Note: the PDK is modified. The flow below ran on IHP SG13G2 with a modified .lib file, in which the cells' delays, pin capacitances and power were randomly rescaled. The results are therefore not those of the original IHP SG13G2. The other PDK files (.lef, .gds, wire RC) are unchanged.

`config.mk`:
```
export PLATFORM = ihp-sg13g2
export DESIGN_NAME = cdc_handshake_rx_flat
export DESIGN_NICKNAME = d
export VERILOG_FILES = /design/src/rtl/cdc_handshake_rx_if.sv /design/src/rtl/cdc_handshake_rx.sv /design/src/flat_wrapper.sv
export SDC_FILE = /design/constraint.sdc
export NUM_CORES = 1
export LEC_CHECK = 0
export BUFFER_PORTS_ARGS = -buffer_cell sg13g2_buf_2
export CAP_MARGIN = 30
export CORE_AREA = 25 25 88 91
export DETAILED_ROUTE_END_ITERATION = 8
export DIE_AREA = 0 0 113 116
export GPL_ROUTABILITY_DRIVEN = 1
export LIB_FILES = /design/modified/sg13g2_stdcell_typ_1p20V_25C.lib
export PLACE_DENSITY = 0.61
export SLEW_MARGIN = 20
export SYNTH_ARGS = -nofsm -noshare
export SYNTH_HDL_FRONTEND = slang
export SYNTH_SLANG_ARGS = --single-unit
```
`constraint.sdc`:
```
create_clock -name clk -period 1 [get_ports clk]
set_input_delay 0.2 -clock clk [delete_from_list [all_inputs] [get_ports clk]]
set_output_delay 0.2 -clock clk [all_outputs]
set_load 0.02 [all_outputs]
```
`src/rtl/cdc_handshake_rx_if.sv`:
```
// Handshake/bus bundle between a toggle-CDC source synchronizer and cdc_handshake_rx.
// master = upstream/downstream environment side, slave = the receive controller.
interface cdc_handshake_rx_if #(
  parameter int DATA_WIDTH = 8
);
  logic                  req_tog_sync;
  logic [DATA_WIDTH-1:0] data_sync;
  logic [DATA_WIDTH-1:0] out_data;
  logic                  out_valid;
  logic                  out_ready;
  logic                  ack_tog;
  logic                  busy;
  logic                  overrun;

  modport master (
    output req_tog_sync, data_sync, out_ready,
    input  out_data, out_valid, ack_tog, busy, overrun
  );

  modport slave (
    input  req_tog_sync, data_sync, out_ready,
    output out_data, out_valid, ack_tog, busy, overrun
  );
endinterface

```
`src/rtl/cdc_handshake_rx.sv`:
```
// Destination-side controller for a toggle-handshake CDC: detect toggle, settle, present, ack.
// Optional sticky protocol-violation flag enabled by defining CDC_HS_RX_OVERRUN_EN.
module cdc_handshake_rx #(
  parameter int DATA_WIDTH    = 8,
  parameter int SETTLE_CYCLES = 2
) (
  input  logic               clk,
  input  logic               rst_n,
  cdc_handshake_rx_if.slave  hs
);

  if (SETTLE_CYCLES < 1) begin : g_bad_settle
    $error("cdc_handshake_rx: SETTLE_CYCLES must be >= 1");
  end

  localparam int CNT_W = (SETTLE_CYCLES < 1) ? 1 : $clog2(SETTLE_CYCLES + 1);

  typedef enum logic [1:0] {
    IDLE   = 2'd0,
    SETTLE = 2'd1,
    HOLD   = 2'd2
  } state_t;

  state_t                state_q, state_d;
  logic                  req_prev_q, req_prev_d;
  logic [CNT_W-1:0]      cnt_q, cnt_d;
  logic [DATA_WIDTH-1:0] out_data_q, out_data_d;
  logic                  out_valid_q, out_valid_d;
  logic                  ack_tog_q, ack_tog_d;
  logic                  busy_q;
  logic                  req_edge;

  // A level difference against the last serviced level is a new request.
  assign req_edge = hs.req_tog_sync ^ req_prev_q;

  always_comb begin
    // NOTE: every always_comb output gets a default first so no path can infer a latch.
    state_d     = state_q;
    req_prev_d  = req_prev_q;
    cnt_d       = cnt_q;
    out_data_d  = out_data_q;
    out_valid_d = out_valid_q;
    ack_tog_d   = ack_tog_q;

    unique case (state_q)
      IDLE: begin
        if (req_edge) begin
          req_prev_d = hs.req_tog_sync;
          cnt_d      = CNT_W'(SETTLE_CYCLES - 1);
          state_d    = SETTLE;
        end
      end
      SETTLE: begin
        if (cnt_q != '0) begin
          cnt_d = cnt_q - 1'b1;
        end else begin
          out_data_d  = hs.data_sync;
          out_valid_d = 1'b1;
          state_d     = HOLD;
        end
      end
      HOLD: begin
        if (out_valid_q && hs.out_ready) begin
          out_valid_d = 1'b0;
          ack_tog_d   = ~ack_tog_q;
          state_d     = IDLE;
        end
      end
      default: state_d = IDLE;
    endcase
  end

  always_ff @(posedge clk) begin
    // NOTE: reset is synchronous (sampled on the clock edge) and all state uses non-blocking assignments.
    if (!rst_n) begin
      state_q     <= IDLE;
      req_prev_q  <= 1'b0;
      cnt_q       <= '0;
      out_data_q  <= '0;
      out_valid_q <= 1'b0;
      ack_tog_q   <= 1'b0;
      busy_q      <= 1'b0;
    end else begin
      state_q     <= state_d;
      req_prev_q  <= req_prev_d;
      cnt_q       <= cnt_d;
      out_data_q  <= out_data_d;
      out_valid_q <= out_valid_d;
      ack_tog_q   <= ack_tog_d;
      busy_q      <= (state_d != IDLE);
    end
  end

`ifdef CDC_HS_RX_OVERRUN_EN
  logic overrun_q;

  // A toggle while a word is in flight means the source broke the handshake.
  always_ff @(posedge clk) begin
    if (!rst_n) begin
      overrun_q <= 1'b0;
    end else if ((state_q != IDLE) && req_edge) begin
      overrun_q <= 1'b1;
    end
  end

  assign hs.overrun = overrun_q;
`else
  assign hs.overrun = 1'b0;
`endif

  assign hs.out_data  = out_data_q;
  assign hs.out_valid = out_valid_q;
  assign hs.ack_tog   = ack_tog_q;
  assign hs.busy      = busy_q;

endmodule

```
`src/flat_wrapper.sv`:
```
// flat-port wrapper written by rule: the top's interface ports become plain ports
module cdc_handshake_rx_flat 
#(
  parameter int DATA_WIDTH    = 8,
  parameter int SETTLE_CYCLES = 2
)
  (clk, rst_n, hs_req_tog_sync, hs_data_sync, hs_out_ready, hs_out_data, hs_out_valid, hs_ack_tog, hs_busy, hs_overrun);
  cdc_handshake_rx_if #(.DATA_WIDTH(DATA_WIDTH)) hs_i ();
  input  logic clk;
  input  logic rst_n;
  input wire logic [$bits(hs_i.req_tog_sync)-1:0] hs_req_tog_sync;
  input wire logic [$bits(hs_i.data_sync)-1:0] hs_data_sync;
  input wire logic [$bits(hs_i.out_ready)-1:0] hs_out_ready;
  output wire logic [$bits(hs_i.out_data)-1:0] hs_out_data;
  output wire logic [$bits(hs_i.out_valid)-1:0] hs_out_valid;
  output wire logic [$bits(hs_i.ack_tog)-1:0] hs_ack_tog;
  output wire logic [$bits(hs_i.busy)-1:0] hs_busy;
  output wire logic [$bits(hs_i.overrun)-1:0] hs_overrun;
  assign hs_i.req_tog_sync = hs_req_tog_sync;
  assign hs_i.data_sync = hs_data_sync;
  assign hs_i.out_ready = hs_out_ready;
  assign hs_out_data = hs_i.out_data;
  assign hs_out_valid = hs_i.out_valid;
  assign hs_ack_tog = hs_i.ack_tog;
  assign hs_busy = hs_i.busy;
  assign hs_overrun = hs_i.overrun;
  cdc_handshake_rx #(.DATA_WIDTH(DATA_WIDTH), .SETTLE_CYCLES(SETTLE_CYCLES)) u_core (.clk(clk), .rst_n(rst_n), .hs(hs_i));
endmodule
```
`ihp-sg13g2_excerpts/config.mk`:
```
# Excerpt of ihp-sg13g2/config.mk
# The design's config.mk overrides what is set with ?=.
export DONT_USE_CELLS += \
sg13g2_lgcp_1 \
sg13g2_sighold \
sg13g2_slgcp_1 \
sg13g2_dfrbp_2
export CORE_MARGIN ?= 17.5
export PLACE_DENSITY ?= 0.65
export MIN_ROUTING_LAYER    ?= Metal2
export MAX_ROUTING_LAYER    ?= Metal5
```
`ihp-sg13g2_excerpts/tech.lef`:
```
# Excerpt of ihp-sg13g2/lef/sg13g2_tech.lef
LAYER Metal1
  TYPE ROUTING ;
  DIRECTION HORIZONTAL ;
  PITCH 0.42 ;
  WIDTH 0.16 ;
END Metal1
LAYER Metal2
  TYPE ROUTING ;
  DIRECTION VERTICAL ;
  PITCH 0.48 ;
  WIDTH 0.20 ;
END Metal2
LAYER Metal3
  TYPE ROUTING ;
  DIRECTION HORIZONTAL ;
  PITCH 0.42 ;
  WIDTH 0.20 ;
END Metal3
LAYER Metal4
  TYPE ROUTING ;
  DIRECTION VERTICAL ;
  PITCH 0.48 ;
  WIDTH 0.20 ;
END Metal4
LAYER Metal5
  TYPE ROUTING ;
  DIRECTION HORIZONTAL ;
  PITCH 0.42 ;
  WIDTH 0.20 ;
END Metal5
# Excerpt of ihp-sg13g2/lef/sg13g2_stdcell.lef
SITE CoreSite
  CLASS CORE ;
  SIZE 0.48 BY 3.78 ;
END CoreSite
```
`ihp-sg13g2_excerpts/setRC.tcl`:
```
# Excerpt of ihp-sg13g2/setRC.tcl
# Resistance in kohm and capacitance in pF, per um of wire. Final timing uses extracted values instead.
set_layer_rc -layer Metal2 -resistance 2.53519E-03 -capacitance 1.69121E-04
set_layer_rc -layer Metal3 -resistance 1.54329E-03 -capacitance 1.82832E-04
set_layer_rc -layer Metal4 -resistance 6.31424E-04 -capacitance 1.66454E-04
set_layer_rc -layer Metal5 -resistance 6.84051E-04 -capacitance 8.57431E-05
set_wire_rc -signal -resistance 2.07259E-03 -capacitance 1.73072E-04
set_wire_rc -clock -resistance 2.48603E-03 -capacitance 1.44812E-04
```
`ihp-sg13g2_excerpts/modified/cells.lib`:
```
/* modified .lib (not the original values) */
/* Excerpt of the modified library that the flow read. Cells: for some kinds of gate, the type with
   the most total area after synthesis (run 1). Some cells of the worst setup path after synthesis
   (run 1) are included. Delay tables are given for some arcs of that path, cut to the rows and
   columns near its slews and loads. Of an arc's conditions, only those that set its delay on the
   path are kept. Further tables are examples, with their first few index points only. Everything
   else is left out. */
/* /design/modified/sg13g2_stdcell_typ_1p20V_25C.lib (modified) */
library (sg13g2_stdcell_typ_1p20V_25C) {
  delay_model : table_lookup;
  capacitive_load_unit (1,pf);
  leakage_power_unit : "1pW";
  time_unit : "1ns";
  voltage_unit : "1V";
  nom_voltage : 1.2;
  power_lut_template (POWER_7x7ds1) {
    variable_1 : input_transition_time;
    variable_2 : total_output_net_capacitance;
  }
  lu_table_template (TIMING_DELAY_7x7ds1) {
    variable_1 : input_net_transition;
    variable_2 : total_output_net_capacitance;
  }
  power_lut_template (passive_POWER_7x1ds1) {
    variable_1 : input_transition_time;
  }
  cell (sg13g2_a21oi_1) {
    area : 9.072;
    cell_leakage_power : 92.7264;
    pin (Y) {
      direction : "output";
      function : "!((A1*A2)+B1)";
      max_capacitance : 0.3;
      timing () {
        related_pin : "A1";
        timing_sense : negative_unate;
        timing_type : combinational;
        cell_rise (TIMING_DELAY_7x7ds1) {
          index_1 ("0.0186, 0.0966, 0.174");
          index_2 ("0.001, 0.0234, 0.039");
          values ( \
            "0.0455029, 0.173342, 0.260674", \
            "0.0704684, 0.204827, 0.29257", \
            "0.0841345, 0.231298, 0.320158" \
          );
        }
      }
    }
    pin (A1) {
      direction : "input";
      capacitance : 0.00367698;
    }
    pin (A2) {
      direction : "input";
      capacitance : 0.00372038;
    }
    pin (B1) {
      direction : "input";
      capacitance : 0.00351151;
    }
  }
  cell (sg13g2_and2_1) {
    area : 9.072;
    cell_leakage_power : 81.1899;
    pin (X) {
      direction : "output";
      function : "(A*B)";
      max_capacitance : 0.3;
      timing () {
        related_pin : "A";
        timing_sense : positive_unate;
        timing_type : combinational;
        cell_rise (TIMING_DELAY_7x7ds1) {
          index_1 ("0.0186, 0.0966, 0.174");
          index_2 ("0.001, 0.0234, 0.039");
          values ( \
            "0.052375, 0.106715, 0.14124", \
            "0.0778049, 0.132914, 0.167379", \
            "0.0944927, 0.150254, 0.184898" \
          );
        }
      }
      internal_power () {
        related_pin : "B";
        rise_power (POWER_7x7ds1) {
          index_1 ("0.0186, 0.0966, 0.174");
          index_2 ("0.001, 0.0234, 0.039");
          values ( \
            "0.0105686, 0.0111129, 0.0111161", \
            "0.0102351, 0.0107224, 0.0108527", \
            "0.0101744, 0.0105806, 0.0106276" \
          );
        }
      }
    }
    pin (A) {
      direction : "input";
      capacitance : 0.00279682;
    }
    pin (B) {
      direction : "input";
      capacitance : 0.00278973;
    }
  }
  cell (sg13g2_buf_1) {
    area : 7.2576;
    cell_leakage_power : 57.3648;
    pin (X) {
      direction : "output";
      function : "A";
      max_capacitance : 0.3;
      timing () {
        related_pin : "A";
        timing_sense : positive_unate;
        timing_type : combinational;
        cell_rise (TIMING_DELAY_7x7ds1) {
          index_1 ("0.0186, 0.0966");
          index_2 ("0.001, 0.0234");
          values ( \
            "0.0442338, 0.10263", \
            "0.0738471, 0.132813" \
          );
        }
      }
    }
    pin (A) {
      direction : "input";
      capacitance : 0.00296504;
    }
  }
  cell (sg13g2_dfrbpq_1) {
    area : 48.9888;
    cell_leakage_power : 398.202;
    pin (Q) {
      direction : "output";
      function : "IQ";
      max_capacitance : 0.3;
      timing () {
        related_pin : "CLK";
        timing_sense : non_unate;
        timing_type : rising_edge;
        cell_rise (TIMING_DELAY_7x7ds1) {
          index_1 ("0.0186, 0.0966");
          index_2 ("0.0234, 0.039");
          values ( \
            "0.192754, 0.230439", \
            "0.225941, 0.263727" \
          );
        }
      }
    }
    pin (CLK) {
      direction : "input";
      capacitance : 0.00235423;
      internal_power () {
        rise_power (passive_POWER_7x1ds1) {
          index_1 ("0.0186, 0.0966, 0.174");
          values ( \
            "0.0177853, 0.0171634, 0.0172059" \
          );
        }
      }
    }
    pin (D) {
      direction : "input";
      capacitance : 0.00120668;
    }
    pin (RESET_B) {
      direction : "input";
      capacitance : 0.00432366;
    }
    ff (IQ,IQN) {
      clear : "RESET_B'";
      clocked_on : "CLK";
      next_state : "D";
    }
  }
  cell (sg13g2_inv_1) {
    area : 5.4432;
    cell_leakage_power : 59.223;
    pin (Y) {
      direction : "output";
      function : "!(A)";
      max_capacitance : 0.3;
      timing () {
        related_pin : "A";
        timing_sense : negative_unate;
        timing_type : combinational;
        cell_rise (TIMING_DELAY_7x7ds1) {
          index_1 ("0.0186, 0.0966");
          index_2 ("0.001, 0.0234, 0.039");
          values ( \
            "0.0156292, 0.0645216, 0.0973841", \
            "0.0302734, 0.096808, 0.13098" \
          );
        }
      }
    }
    pin (A) {
      direction : "input";
      capacitance : 0.00324022;
    }
  }
  cell (sg13g2_mux2_1) {
    area : 18.144;
    cell_leakage_power : 167.511;
    pin (X) {
      direction : "output";
      function : "(!S*A0)+(S*A1)";
      max_capacitance : 0.3;
      timing () {
        related_pin : "S";
        timing_sense : negative_unate;
        timing_type : combinational;
        when : "(A0 * !A1)";
        cell_fall (TIMING_DELAY_7x7ds1) {
          index_1 ("0.174, 0.3294, 0.6408");
          index_2 ("0.001, 0.0234, 0.039");
          values ( \
            "0.245448, 0.329124, 0.37535", \
            "0.284203, 0.367999, 0.414097", \
            "0.34089, 0.424716, 0.470935" \
          );
        }
      }
      internal_power () {
        related_pin : "S";
        rise_power (POWER_7x7ds1) {
          index_1 ("0.0186, 0.0966");
          index_2 ("0.001, 0.0234, 0.039");
          values ( \
            "0.0176997, 0.0184419, 0.0184955", \
            "0.0175216, 0.0182261, 0.01834" \
          );
        }
      }
    }
    pin (A0) {
      direction : "input";
      capacitance : 0.00305861;
    }
    pin (A1) {
      direction : "input";
      capacitance : 0.00317307;
    }
    pin (S) {
      direction : "input";
      capacitance : 0.00555534;
    }
  }
  cell (sg13g2_nand2b_2) {
    area : 14.5152;
    pin (Y) {
      direction : "output";
      function : "!(!A_N*B)";
      max_capacitance : 0.6;
      timing () {
        related_pin : "B";
        timing_sense : negative_unate;
        timing_type : combinational;
        cell_fall (TIMING_DELAY_7x7ds1) {
          index_1 ("0.0966, 0.174");
          index_2 ("0.001, 0.0468");
          values ( \
            "0.0466065, 0.163561", \
            "0.0578337, 0.198005" \
          );
        }
      }
    }
    pin (A_N) {
      direction : "input";
      capacitance : 0.00193572;
    }
    pin (B) {
      direction : "input";
      capacitance : 0.00494178;
    }
  }
  cell (sg13g2_nand3b_1) {
    area : 12.7008;
    cell_leakage_power : 99.5478;
    pin (Y) {
      direction : "output";
      function : "!(!A_N*B*C)";
      max_capacitance : 0.3;
    }
    pin (A_N) {
      direction : "input";
      capacitance : 0.00195585;
    }
    pin (B) {
      direction : "input";
      capacitance : 0.00261632;
    }
    pin (C) {
      direction : "input";
      capacitance : 0.00263106;
    }
  }
  cell (sg13g2_nor2b_1) {
    area : 9.072;
    cell_leakage_power : 83.3651;
    pin (Y) {
      direction : "output";
      function : "!(A+!B_N)";
      max_capacitance : 0.3;
    }
    pin (A) {
      direction : "input";
      capacitance : 0.00304042;
    }
    pin (B_N) {
      direction : "input";
      capacitance : 0.00235657;
    }
  }
  cell (sg13g2_nor3_2) {
    area : 16.3296;
    pin (Y) {
      direction : "output";
      function : "!(A+B+C)";
      max_capacitance : 0.6;
      timing () {
        related_pin : "C";
        timing_sense : negative_unate;
        timing_type : combinational;
        cell_rise (TIMING_DELAY_7x7ds1) {
          index_1 ("0.0186, 0.0966");
          index_2 ("0.001, 0.0468");
          values ( \
            "0.0453719, 0.248455", \
            "0.0681369, 0.277182" \
          );
        }
      }
    }
    pin (A) {
      direction : "input";
      capacitance : 0.00599008;
    }
    pin (B) {
      direction : "input";
      capacitance : 0.00598187;
    }
    pin (C) {
      direction : "input";
      capacitance : 0.00579472;
    }
  }
  cell (sg13g2_o21ai_1) {
    area : 9.072;
    cell_leakage_power : 96.2464;
    pin (Y) {
      direction : "output";
      function : "!((A1+A2)*B1)";
      max_capacitance : 0.3;
      timing () {
        related_pin : "A1";
        timing_sense : negative_unate;
        timing_type : combinational;
        cell_rise (TIMING_DELAY_7x7ds1) {
          index_1 ("0.0186, 0.0966");
          index_2 ("0.001, 0.0234");
          values ( \
            "0.0695152, 0.232572", \
            "0.0991622, 0.266273" \
          );
        }
      }
    }
    pin (A1) {
      direction : "input";
      capacitance : 0.00431558;
    }
    pin (A2) {
      direction : "input";
      capacitance : 0.00427597;
    }
    pin (B1) {
      direction : "input";
      capacitance : 0.00410833;
    }
  }
  cell (sg13g2_or3_2) {
    area : 14.5152;
    cell_leakage_power : 141.42;
    pin (X) {
      direction : "output";
      function : "(A+B+C)";
      max_capacitance : 0.6;
      timing () {
        related_pin : "A";
        timing_sense : positive_unate;
        timing_type : combinational;
        cell_rise (TIMING_DELAY_7x7ds1) {
          index_1 ("0.0186, 0.0966");
          index_2 ("0.001, 0.0468");
          values ( \
            "0.0819156, 0.162939", \
            "0.13007, 0.21187" \
          );
        }
      }
    }
    pin (A) {
      direction : "input";
      capacitance : 0.00305111;
    }
    pin (B) {
      direction : "input";
      capacitance : 0.00297542;
    }
    pin (C) {
      direction : "input";
      capacitance : 0.00282812;
    }
  }
  cell (sg13g2_tiehi) {
    area : 7.2576;
    cell_leakage_power : 42.3883;
    pin (L_HI) {
      direction : "output";
      function : "1";
    }
  }
  cell (sg13g2_xor2_1) {
    area : 14.5152;
    cell_leakage_power : 136.765;
    pin (X) {
      direction : "output";
      function : "(A^B)";
      max_capacitance : 0.3;
      timing () {
        related_pin : "A";
        timing_sense : non_unate;
        timing_type : combinational;
        cell_rise (TIMING_DELAY_7x7ds1) {
          index_1 ("0.0186, 0.0966");
          index_2 ("0.001, 0.0234, 0.039");
          values ( \
            "0.0452192, 0.146814, 0.216395", \
            "0.0672515, 0.172301, 0.242109" \
          );
        }
      }
    }
    pin (A) {
      direction : "input";
      capacitance : 0.00695178;
    }
    pin (B) {
      direction : "input";
      capacitance : 0.00621409;
    }
  }
}
```
(results with the modified .lib)
* Yosys cells after proc, flatten, opt, wreduce, memory -nomap -nowiden
Cells that the tools add are included.
** Cells by class
- Add/subtract/negate cells :: 1
- Reductions and logical operators :: 11
- Bitwise logic cells :: 3
- Mux-type cells :: 10
- Equal/unequal tests :: 6
** Operators with widths (count)
- $mux 2 :: 5
- $reduce_bool 2->1 :: 4
- $ne 2x1->1 const B :: 3
- $pmux 2 s3 :: 1
- $reduce_and 2->1 :: 3
- $reduce_and 3->1 :: 2
- $pmux 2 s2 :: 1
- $eq 2x1->1 const B :: 1
- $eq 2x2->1 const B :: 1
- $logic_not 2->1 :: 1
- $mux 1 :: 2
- $ne 2x2->1 const B :: 1
- $not 1->1 :: 2
- $pmux 1 s2 :: 1
- $sub 2x1->2 const B :: 1
- $logic_and 1x1->1 :: 1
- $xor 1x1->1 :: 1
** Word-level totals
- Bits in registers :: 16
- Input port bits :: 12
- Word-level logic and storage cells :: 38

* Logic depth before layout (Yosys ltp)
Gate-level depths: netlist (run 1).
- Word-level depth :: 4
- Gate-level depth with buffers :: 3
- Gate-level depth less buffers :: 3

* Least setup slack after synthesis (run 1)
No wires, ideal clock.
- Path kind :: flip-flop to flip-flop
- Start :: register u_core.state_q[0]
- End :: register u_core.out_data_q[0] (netlist: u_core.hs.out_data[0])
- Required time :: 0.892 ns
- Buffers on the path :: 0
- Data arrival time :: 0.818 ns
- Clock period less this slack :: 0.926 ns
- Cell stages (with the launch flop) :: 4
- Setup slack :: 0.074 ns
- Cell sequence :: dfrbpq_1 -> nand2b_2 -> nor3_2 -> mux2_1
** On the way
- Longest elaborated chain between the ends :: 2
** Ends and longest elaborated chain
- start: declaration :: RTL line cdc_handshake_rx.sv:24 : state_t state_q, state_d;
- start signal: assignment :: RTL line cdc_handshake_rx.sv:84 : state_q <= state_d;
- $eq 2x1->1 :: RTL line cdc_handshake_rx.sv:45 : unique case (state_q)
- $reduce_and 2->1 (no source line)
- end signal: assignment :: RTL line cdc_handshake_rx.sv:87 : out_data_q <= out_data_d;
- end: declaration :: RTL line cdc_handshake_rx.sv:27 : logic [DATA_WIDTH-1:0] out_data_q, out_data_d;
Every way passes these cells.
A chain may end at the register's enable or synchronous reset.

* Worst setup path in the final report (run 1)
- Start :: register u_core.cnt_q[0]
- End :: register u_core.out_data_q[6] (netlist: u_core.hs.out_data[6])
** On the way
- Longest elaborated chain between the ends :: 3
** Ends and longest elaborated chain
- start: declaration :: RTL line cdc_handshake_rx.sv:26 : logic [CNT_W-1:0] cnt_q, cnt_d;
- start signal: assignment :: RTL line cdc_handshake_rx.sv:86 : cnt_q <= cnt_d;
- $reduce_bool 2->1 :: RTL line cdc_handshake_rx.sv:54 : if (cnt_q != '0) begin
- $not 1->1 (no source line)
- $reduce_and 2->1 (no source line)
Every way passes these cells.

* The excerpt's cells in the synthesized netlist (run 1)
** Cells by type
- dfrbpq_1 :: count 16, total area 783.8 sq um
- and2_1 :: count 16, total area 145.2 sq um
- mux2_1 :: count 8, total area 145.2 sq um
- o21ai_1 :: count 7, total area 63.5 sq um
- a21oi_1 :: count 6, total area 54.4 sq um
- nand3b_1 :: count 2, total area 25.4 sq um
- buf_1 :: count 3, total area 21.8 sq um
- inv_1 :: count 4, total area 21.8 sq um
- nor2b_1 :: count 2, total area 18.1 sq um
- nor3_2 :: count 1, total area 16.3 sq um
- nand2b_2 :: count 1, total area 14.5 sq um
- or3_2 :: count 1, total area 14.5 sq um
- xor2_1 :: count 1, total area 14.5 sq um
- tiehi :: count 1, total area 7.3 sq um
- other types (7) :: count 8, total area 79.8 sq um
- total :: count 77, total area 1426.1 sq um

* Worst setup path after synthesis (run 1), arc by arc
No wires, ideal clock.
** Launch
- Path kind :: flip-flop to flip-flop
- Clock arrival at the launching flip-flop :: 0.0000 ns
** Arc by arc
- dfrbpq_1 :: timing arc CLK to Q, edge in and out rise to rise, input transition 0.0000 ns, load 0.0312 pF, cell delay 0.2036 ns
- nand2b_2 :: timing arc B to Y, edge in and out rise to fall, input transition 0.1168 ns, load 0.0124 pF, cell delay 0.0801 ns
- nor3_2 :: timing arc C to Y, edge in and out fall to rise, input transition 0.0623 ns, load 0.0448 pF, cell delay 0.2558 ns
- mux2_1 :: timing arc S to X, edge in and out rise to fall, input transition 0.3040 ns, load 0.0012 pF, cell delay 0.2787 ns
** At the end point
- Data arrival time :: 0.8181 ns
- Required time :: 0.8918 ns
- Setup slack :: 0.0737 ns

(results with the modified .lib)
==> results of run 1 <==
[report_power, final]
part / switching, mW / internal, mW / total (mW)
Clock: 0.134 / 0.163 / 0.297
Combinational: 0.161 / 0.264 / 0.425
Sequential: 0.0461 / 1.60 / 1.64
Total: 0.341 / 2.02 / 2.36
[per-stage QoR]
stage | hold WS (ns) | worst slack (ns)
2_1_floorplan | 0.257 | 0.0737
3_3_place_gp | 0.278 | 0.157
3_5_place_dp | 0.284 | 0.138
4_1_cts | 0.204 | 0.122
5_1_grt | 0.192 | 0.0640
6_report | 0.209 | 0.135
[worst max-delay path, cell delays in order (launching register included)]
cell and delay (ns):
dfrbpq_1 0.18, nand2b_2 0.13, nor3_2 0.07, buf_2 0.15, mux2_1 0.23
[metal layers]
metal,global-route usage [%],share of wire [%],wire [um],vias to the layer above
Metal5,0,0,0,-
Metal3,5.54,53,1320,2
Metal4,0,0.12,3,0
Metal1,-,-,-,337
Metal2,6.01,47,1150,250
[registers in the layout (all words and copies together), names as in the netlist]
| register | count |
|---|---|
| u_core.hs.out_valid | 1 |
| u_core.hs.busy | 1 |
| u_core.state_q | 2 |
| u_core.hs.ack_tog | 1 |
| u_core.cnt_q | 2 |
| u_core.hs.out_data | 8 |
| u_core.req_prev_q | 1 |
[cell families after synthesis]
| group | after synthesis | synth area share, % |
|---|---|---|
| and+or+nand+nor | 29 | 20.5 |
| xor gates and xnor gates | 1 | 1.02 |
| buffers and inverters | 7 | 3.05 |
| other | 2 | 1.02 |
| DFF | 16 | 55.0 |
| muxes | 8 | 10.2 |
| AOI/OAI and AO/OA | 14 | 9.29 |
[path summary, 6_finish.rpt]
| kind | end | slack (ns) | start |
|---|---|---|---|
| max | u_core.hs.out_data[6] | 0.13 | u_core.cnt_q[0] |
| min | u_core.cnt_q[1] | 0.21 | rst_n |
| max reg2reg | u_core.hs.out_data[6] | 0.13 | u_core.cnt_q[0] |
| min reg2reg | u_core.cnt_q[1] | 0.29 | u_core.cnt_q[1] |
[placed cells by master, fill, tap and decap left out]
cell type / count
buf_2: 28
and2_1: 16
dfrbpq_1: 16
tiehi: 16
mux2_1: 8
o21ai_1: 7
a21oi_1: 6
inv_1: 4
buf_1: 3
nand2b_1: 2
nor2b_1: 2
nand3b_1: 2
nand2b_2: 1
nor3_2: 1
xor2_1: 1
nor2_1: 1
nand2_1: 1
a221oi_1: 1
or3_2: 1
or3_1: 1
and3_1: 1
tielo: 1
[layout make-up]
type | instances | share of cell area [%]
inverter | 4 | 1.22
clock buffer | 5 | 2.54
sequential | 16 | 43.8
tie | 17 | 6.90
timing repair buffer | 26 | 12.9
multi-input combinational | 52 | 32.7
==> run summary, run 1 <==
### STA
- 0 — Setup Viol. Count Final
- 0.00473 ns — maximum clock skew at final layout
- 86.5% — fin crit share
- 93.9% — worst relative slew slack
- 0 ns — Total Neg Setup Slack
- 0.153 ns — transition time at the pin with the least slew margin
- false — setup repair after global routing missed its margin
- 1.16 GHz — achievable frequency
- 0 — pins over their fanout limit
- 0 — total count of max-transition violations in the final report
- 0.865 ns — post-route minimum period
- 0 — final hold vios

### Drt
- 33 — violation count after the first detailed-routing iteration
- 4.91 — Via-to-Cell Ratio
- 589 — vias
- 0 — remaining design rule violation count
- 0 — number of antenna-violating nets in the routed design
- 20.6 um — Routed WL per cell
- 2.47 mm — Routed WL
- 2 — count of TritonRoute iterations in the first routing pass

### Die
- 4010 um2 — Placeable Area
- 35.6% — initial standard-cell utilization of the core
- 24 — num ports
- 116 um — Die Ht
- 17 — number of standard-cell rows in the floorplan
- 0 — number of well taps
- 13100 um2 — die area
- 113 um — die outline width

### Final layout
- 784 um2 — FF+latch area
- 25.4% — area overhead of the layout relative to synthesis
- 120 — filler-free cell count of the finished design
- 256 — Fill cells
- 44.6% — final design utilization
- 1790 um2 — post-route cell area
- 25.8% — share of post-route cells with drive strength above 1
- 0 — Inserted Diodes
- 134 — Final Net Count
- 584 um2 — multi-input gate area in the final layout

### Status
- completed — status

### Setup path
- 4 — depth of the worst register-to-register path
- 0.93 ns — arrival time of data at the critical path endpoint
- 1.06 ns — data required time of the worst path
- flip-flop — kind of capture point of the worst setup path
- flip-flop — CP Launch Type
- 8 — top fanout value on the critical path
- reg2reg — Crit Path Category

### Yosys
- 77 — Synth Instances
- 21 — Cell variety after synth
- 55.0% — top cell type's share of synthesized area
- dfrbpq_1 (55%), and2_1 (10%), mux2_1 (10%) — top area cells in the synthesized netlist
- 55.0% — sequential fraction of the synthesis area
- 1430 um2 — Post-Syn Area
- dfrbpq_1 — post-synthesis cell type with the largest combined area
- 1 — YS warnings
- and2_1 (16), dfrbpq_1 (16), mux2_1 (8) — most frequent cells after synthesis
- dfrbpq_1 — most instantiated flip-flop cell in the synthesis netlist
- 18.5 um2 — synthesized area per cell
- 16 — number of synthesized register bits

### Flow run
- 0 — max-capacitance violation count

### Global routing
- 9 — largest net degree at the start of global routing
- 0 — number of antenna violations at the first check in global routing
- 3.97 mm — wire length of the first global-routing pass
- 666 — via count of the first global-routing pass
- 0 — total congestion overflow
- 2.89% — total global-route track usage

### Placed design
- 22 — IO Port Bufs
- 1.95 mm — HPWL after detailed placement
- 115 — placed instance count
- 0.518 — RD Place Congestion
- 1740 um2 — post-detailed-placement cell area

### Pwr
- 2.36 mW — total power consumption of the routed design
- 4.67 mV — worst ir drop on vdd
- 104 nW — leakage power total
- 1320 nW/um2 — Pwr Density

### CTS
- 0.17 ns — clock insertion delay at the later pin of the skew report
- 0.04 ns — clock transition at the registers of the reported paths
- buf_2 — buffer type at the clock tree root
- 5 — total CTS buffers
- 16 — clock sinks
- 0 — setup bufs post-CTS
- 2 — maximum buffer depth of the clock tree
- built — TritonCTS clock tree
- 2 — maximum level of the CTS H-tree
- 0 — Hold-fix buffers, CTS
- 0 — post_cts resized

### Hold path
- in2reg — path class of the lowest-slack min-delay path
- 2 — cell depth of the worst hold path

No activity file was read; power rests on OpenSTA's default activity.
==> run 2: changes to the inputs <==
Settings changed: SKIP_LAST_GASP set to 1.
Clock period 1 ns to 0.9 ns, I/O delays scaled along.
(results with the modified .lib)
==> run 2 against run 1 <==
Sequential power increased by 12%; core utilization increased by 0.59 points; design area increased by 1.3%; largest cell class unchanged.
==> run summary, run 2 (synthesis results as in run 1) <==
### STA
- 0.00781 ns — maximum clock skew at final layout, was 0.00473 ns
- 0 — pins over their fanout limit, unchanged
- false — setup repair after global routing missed its margin, unchanged
- 0 — final hold vios, unchanged
- 94.5% — worst relative slew slack, was 93.9%
- 0.139 ns — transition time at the pin with the least slew margin, was 0.153 ns
- 0 — total count of max-transition violations in the final report, unchanged
- 0.825 ns — post-route minimum period, was 0.865 ns
- 91.6% — fin crit share, was 86.5%
- 0.190 ns — worst hold slack, was 0.209 ns
- 0 — Setup Viol. Count Final, unchanged
- 1.21 GHz — achievable frequency, was 1.16 GHz

### Final layout
- 584 um2 — multi-input gate area in the final layout, unchanged
- 27.1% — area overhead of the layout relative to synthesis, was 25.4%
- 134 — Final Net Count, unchanged
- 0 — Inserted Diodes, unchanged
- 8 — Largest register FFs, unchanged
- 787 um2 — FF+latch area, was 784 um2
- buf_2 — most common library cell in the layout ignoring fill and taps, unchanged
- 257 — Fill cells, was 256
- buf_2 (27), and2_1 (16), tiehi (16) — commonest cells after routing, fill and taps aside, was buf_2 (28), and2_1 (16), dfrbpq_1 (16), tiehi (16), mux2_1 (8)
- 27.0% — share of post-route cells with drive strength above 1, was 25.8%

### Die
- 13100 um2 — die area, unchanged
- 113 um — die outline width, unchanged
- 24 — num ports, unchanged
- 35.6% — initial standard-cell utilization of the core, unchanged
- 0 — number of well taps, unchanged
- 17 — number of standard-cell rows in the floorplan, unchanged
- 116 um — Die Ht, unchanged
- 4010 um2 — Placeable Area, unchanged

### Pwr
- 14.1% — Clock power frac, was 12.5%
- 2.70 mW — total power consumption of the routed design, was 2.36 mW
- 67.9% — register share of total power, was 69.5%
- 7.52 mV — worst ir drop on vdd, was 4.67 mV
- 2.31 mW — Internal Power, was 2.02 mW
- 14.6% — share of total power consumed by net switching, was 14.4%
- 18.0% — power share of the combinational group, about the same
- 1490 nW/um2 — Pwr Density, was 1320 nW/um2
- 103 nW — leakage power total, was 104 nW
- 0.393 mW — switching power, was 0.341 mW

### Setup path
- flip-flop — CP Launch Type, unchanged
- reg2reg — Crit Path Category, unchanged
- 0.89 ns — arrival time of data at the critical path endpoint, was 0.93 ns
- flip-flop — kind of capture point of the worst setup path, unchanged
- 0.96 ns — data required time of the worst path, was 1.06 ns
- 8 — top fanout value on the critical path, unchanged

### CTS
- built — TritonCTS clock tree, unchanged
- 0 — setup bufs post-CTS, unchanged
- 16 — clock sinks, unchanged
- 0 — post_cts resized, unchanged
- 0.17 ns — clock insertion delay at the later pin of the skew report, about the same
- 0.04 ns — clock transition at the registers of the reported paths, about the same
- 2 — maximum buffer depth of the clock tree, unchanged
- 2 — maximum level of the CTS H-tree, unchanged
- 0 — Hold-fix buffers, CTS, unchanged
- 5 — total CTS buffers, unchanged
- buf_2 — buffer type at the clock tree root, unchanged

### Drt
- 0 — remaining design rule violation count, unchanged
- 0 — number of antenna-violating nets in the routed design, unchanged
- 2.60 mm — Routed WL, was 2.47 mm
- 45 — violation count after the first detailed-routing iteration, was 33
- 4 — count of TritonRoute iterations in the first routing pass, was 2
- 4.96 — Via-to-Cell Ratio, was 4.91
- 605 — vias, was 589
- 21.3 um — Routed WL per cell, was 20.6 um

### Flow run
- 0 — max-capacitance violation count, unchanged

### Placed design
- 0.531 — RD Place Congestion, was 0.518
- 22 — IO Port Bufs, unchanged
- 2.06 mm — HPWL after detailed placement, was 1.95 mm

### Global routing
- 9 — largest net degree at the start of global routing, unchanged
- 0 — number of antenna violations at the first check in global routing, unchanged
- 2.97% — total global-route track usage, was 2.89%
- 682 — via count of the first global-routing pass, was 666
- 0 — total congestion overflow, unchanged
- 4.15 mm — wire length of the first global-routing pass, was 3.97 mm

### Status
- completed — status, unchanged

### Hold path
- in2reg — path class of the lowest-slack min-delay path, unchanged

-- run 2: power by group through the flow --
stage                     clock network (mW)  logic (mW)  registers (mW)
after global routing                   0.425       0.521            1.84
after floorplan                            0       0.289            1.88
after detailed placement                   0       0.489            1.85
after global placement                     0       0.484            1.85
final                                  0.380       0.486            1.83
after CTS                              0.389       0.490            1.83
-- run 2: worst max-delay path, stage by stage, from the launching register on --
cell      delay, ns
dfrbpq_2       0.18
nand2b_2       0.12
nor3_2         0.08
buf_4          0.13
mux2_1         0.21
-- run 2: per-layer routing --
layer | global-route usage [%] | routed length, um
Metal4 | 0 | 20
Metal3 | 5.15 | 1280
Metal5 | 0 | 0
Metal2 | 6.89 | 1290
-- run 2: area by class of cell --
class / count / share of cell area, %
inverter: 4 / 1.20
tie: 17 / 6.81
timing repair buffer: 26 / 13.0
clock buffer: 7 / 3.30
multi-input combinational: 52 / 32.2
sequential: 16 / 43.4
-- run 2: per-stage QoR --
stage / std cells / worst slack [ns] / utilization, % / setup TNS, ns / cell area (um2)
after CTS: 122 / 0.0759 / 45.2 / 0 / 1810
after detailed placement: 115 / 0.0881 / 43.7 / 0 / 1750
final: 122 / 0.0752 / 45.2 / 0 / 1810
after floorplan: 92 / -0.00559 / - / -0.0447 / 1540
after global routing: 122 / 0.0369 / 45.2 / 0 / 1810
after global placement: 115 / 0.100 / 43.7 / 0 / 1750
-- run 2: path summary, 6_finish.rpt --
kind	from	to	slack, ns	depth (start not counted)
max	u_core.cnt_q[0]	u_core.hs.out_data[7]	0.08	4
min reg2reg	u_core.cnt_q[1]	u_core.cnt_q[1]	0.29	1
max reg2reg	u_core.cnt_q[0]	u_core.hs.out_data[7]	0.08	4
min	rst_n	u_core.cnt_q[1]	0.19	2
==> run 3: changes to the inputs <==
Clock period 0.9 ns to 0.88 ns, I/O delays scaled along.
(results with the modified .lib)
==> run 3 against run 2 <==
Core utilization up 0.090 points; register-to-register slack about the same; count of clock-buffer cells in the layout unchanged; combinational power up 2%; critical path type unchanged; critical endpoint unchanged.
==> run summary, run 3 (synthesis results as in run 1) <==
### CTS
- built — TritonCTS clock tree, unchanged
- 0 — Hold-fix buffers, CTS, unchanged
- 2 — maximum level of the CTS H-tree, unchanged
- 0.16 ns — clock insertion delay at the later pin of the skew report, was 0.17 ns
- 0 — post_cts resized, unchanged
- 2 — maximum buffer depth of the clock tree, unchanged
- 16 — clock sinks, unchanged
- 5 — total CTS buffers, unchanged
- buf_2 — buffer type at the clock tree root, unchanged
- 0.04 ns — clock transition at the registers of the reported paths, about the same
- 0 — setup bufs post-CTS, unchanged

### Drt
- 27 — violation count after the first detailed-routing iteration, was 45
- 1.30 mm — Metal2 wire length, was 1.29 mm
- 1.26 mm — wire length on Metal3, was 1.28 mm
- 23 um — Metal4 Wirelength, was 20 um
- 595 — vias, was 605
- 0 — remaining design rule violation count, unchanged
- 4.88 — Via-to-Cell Ratio, was 4.96
- 0 — number of antenna-violating nets in the routed design, unchanged
- 4 — count of TritonRoute iterations in the first routing pass, unchanged
- 21.2 um — Routed WL per cell, was 21.3 um
- 2.58 mm — Routed WL, was 2.60 mm

### Final layout
- 122 — filler-free cell count of the finished design, unchanged
- buf_2 (29), and2_1 (16), tiehi (16) — commonest cells after routing, fill and taps aside, was buf_2 (27), and2_1 (16), tiehi (16)
- 134 — Final Net Count, unchanged
- 0 — Inserted Diodes, unchanged
- 28.7% — share of post-route cells with drive strength above 1, was 27.0%
- buf_2 — most common library cell in the layout ignoring fill and taps, unchanged
- 8 — Largest register FFs, unchanged
- 27.4% — area overhead of the layout relative to synthesis, was 27.1%
- 1820 um2 — post-route cell area, was 1810 um2

### STA
- 94.4% — worst relative slew slack, was 94.5%
- 0 — total count of max-transition violations in the final report, unchanged
- 1.22 GHz — achievable frequency, was 1.21 GHz
- 92.8% — fin crit share, was 91.6%
- 0 — pins over their fanout limit, unchanged
- 0 — Setup Viol. Count Final, unchanged
- 0.816 ns — post-route minimum period, was 0.825 ns
- 0.00740 ns — maximum clock skew at final layout, was 0.00781 ns
- false — setup repair after global routing missed its margin, unchanged
- 0 — final hold vios, unchanged
- 0.141 ns — transition time at the pin with the least slew margin, was 0.139 ns

### Hold path
- rst_n — origin of the worst min-delay path, unchanged
- u_core.cnt_q[1] — Hold EP, unchanged
- 2 — cell depth of the worst hold path, unchanged
- in2reg — path class of the lowest-slack min-delay path, unchanged

### Setup path
- 4 — depth of the worst register-to-register path, unchanged
- u_core.cnt_q[0] — launch point of the worst path, unchanged
- 1 — crit path buf inv count, unchanged
- multiplexers — crit-path leading delay family, unchanged
- nand2b_2 > nor3_2 > buf_4 > mux2_1 — cells traversed along the worst timing path, unchanged
- 0.06 ns — internal reg-to-reg setup slack, was 0.08 ns
- 0.94 ns — data required time of the worst path, was 0.96 ns
- reg2reg — Crit Path Category, unchanged
- mux2_1 — highest-delay cell along the critical path, unchanged
- 0.88 ns — arrival time of data at the critical path endpoint, was 0.89 ns
- flip-flop — CP Launch Type, unchanged
- u_core.hs.out_data[7] — endpoint of the most critical register-to-register path, unchanged
- 8 — top fanout value on the critical path, unchanged
- 0.21 ns — Largest stage delay, worst path, about the same
- flip-flop — kind of capture point of the worst setup path, unchanged
- u_core.cnt_q[0] — launching point of the worst reg2reg path, unchanged

### Global routing
- 4.10 mm — wire length of the first global-routing pass, was 4.15 mm
- 0 — total congestion overflow, unchanged
- 652 — via count of the first global-routing pass, was 682
- 2.94% — total global-route track usage, was 2.97%
- 0 — number of antenna violations at the first check in global routing, unchanged
- 9 — largest net degree at the start of global routing, unchanged

### Pwr
- 2.76 mW — total power consumption of the routed design, was 2.70 mW
- 12.5 mV — worst ir drop on vdd, was 7.52 mV
- 1520 nW/um2 — Pwr Density, was 1490 nW/um2
- 103 nW — leakage power total, about the same

### Flow run
- 0 — max-capacitance violation count, unchanged

### Status
- completed — status, unchanged

### Die
- 116 um — Die Ht, unchanged
- 24 — num ports, unchanged
- 4010 um2 — Placeable Area, unchanged
- 113 um — die outline width, unchanged
- 0 — number of well taps, unchanged
- 13100 um2 — die area, unchanged
- 17 — number of standard-cell rows in the floorplan, unchanged
- 35.6% — initial standard-cell utilization of the core, unchanged

### Placed design
- 2.05 mm — HPWL after detailed placement, was 2.06 mm
- 0.531 — RD Place Congestion, unchanged
- 22 — IO Port Bufs, unchanged
- 115 — placed instance count, unchanged
- 1760 um2 — post-detailed-placement cell area, was 1750 um2

[run 3: changes by cell type in the layout (fill, tap and decap cells not counted)]
| cell | previous run | this run |
|---|---|---|
| buf_1 | 5 | 3 |
| buf_2 | 27 | 29 |
[run 3: worst max path at each step]
| stage | cells after the start | slack (ns) | to |
|---|---|---|---|
| 2_1_floorplan | 3 | -0.03 | u_core.hs.out_data[0] |
| 3_3_place_gp | 4 | 0.08 | u_core.hs.out_data[0] |
| 3_5_place_dp | 4 | 0.07 | u_core.hs.out_data[0] |
| 4_1_cts | 4 | 0.06 | u_core.hs.out_data[7] |
| 5_1_grt | 4 | 0.006 | u_core.hs.out_data[7] |
| 6_report | 4 | 0.06 | u_core.hs.out_data[7] |
[run 3: stage by stage]
step	util [%]	hold WS (ns)	worst slack, ns	TNS (ns)
final	45.3	0.189	0.0636	0
after detailed placement	43.8	0.281	0.0724	0
after floorplan	-	0.257	-0.0256	-0.205
after global routing	45.3	0.179	0.00592	0
after CTS	45.3	0.190	0.0598	0
after global placement	43.8	0.277	0.0807	0
[run 3: layout make-up]
class | count | area, um2
Inverter | 4 | 21.8
Clock buffer | 7 | 59.9
Sequential cell | 16 | 787
Timing Repair Buffer | 26 | 240
Fill cell | 259 | 2190
Multi-Input combinational cell | 52 | 584
Tie cell | 17 | 123
[run 3: power breakdown]
group / internal [mW] / switching (mW)
sequential: 1.82 / 0.0532
clock: 0.227 / 0.156
combinational: 0.311 / 0.187
total: 2.36 / 0.396
[run 3: routing by layer]
layer   global-route usage (%)  vias up  part of all wire, %
Metal2                    7.03      250                   50
Metal1                       -      339                    -
Metal3                    4.93        6                   49
Metal5                       0        -                    0
Metal4                       0        0                 0.89
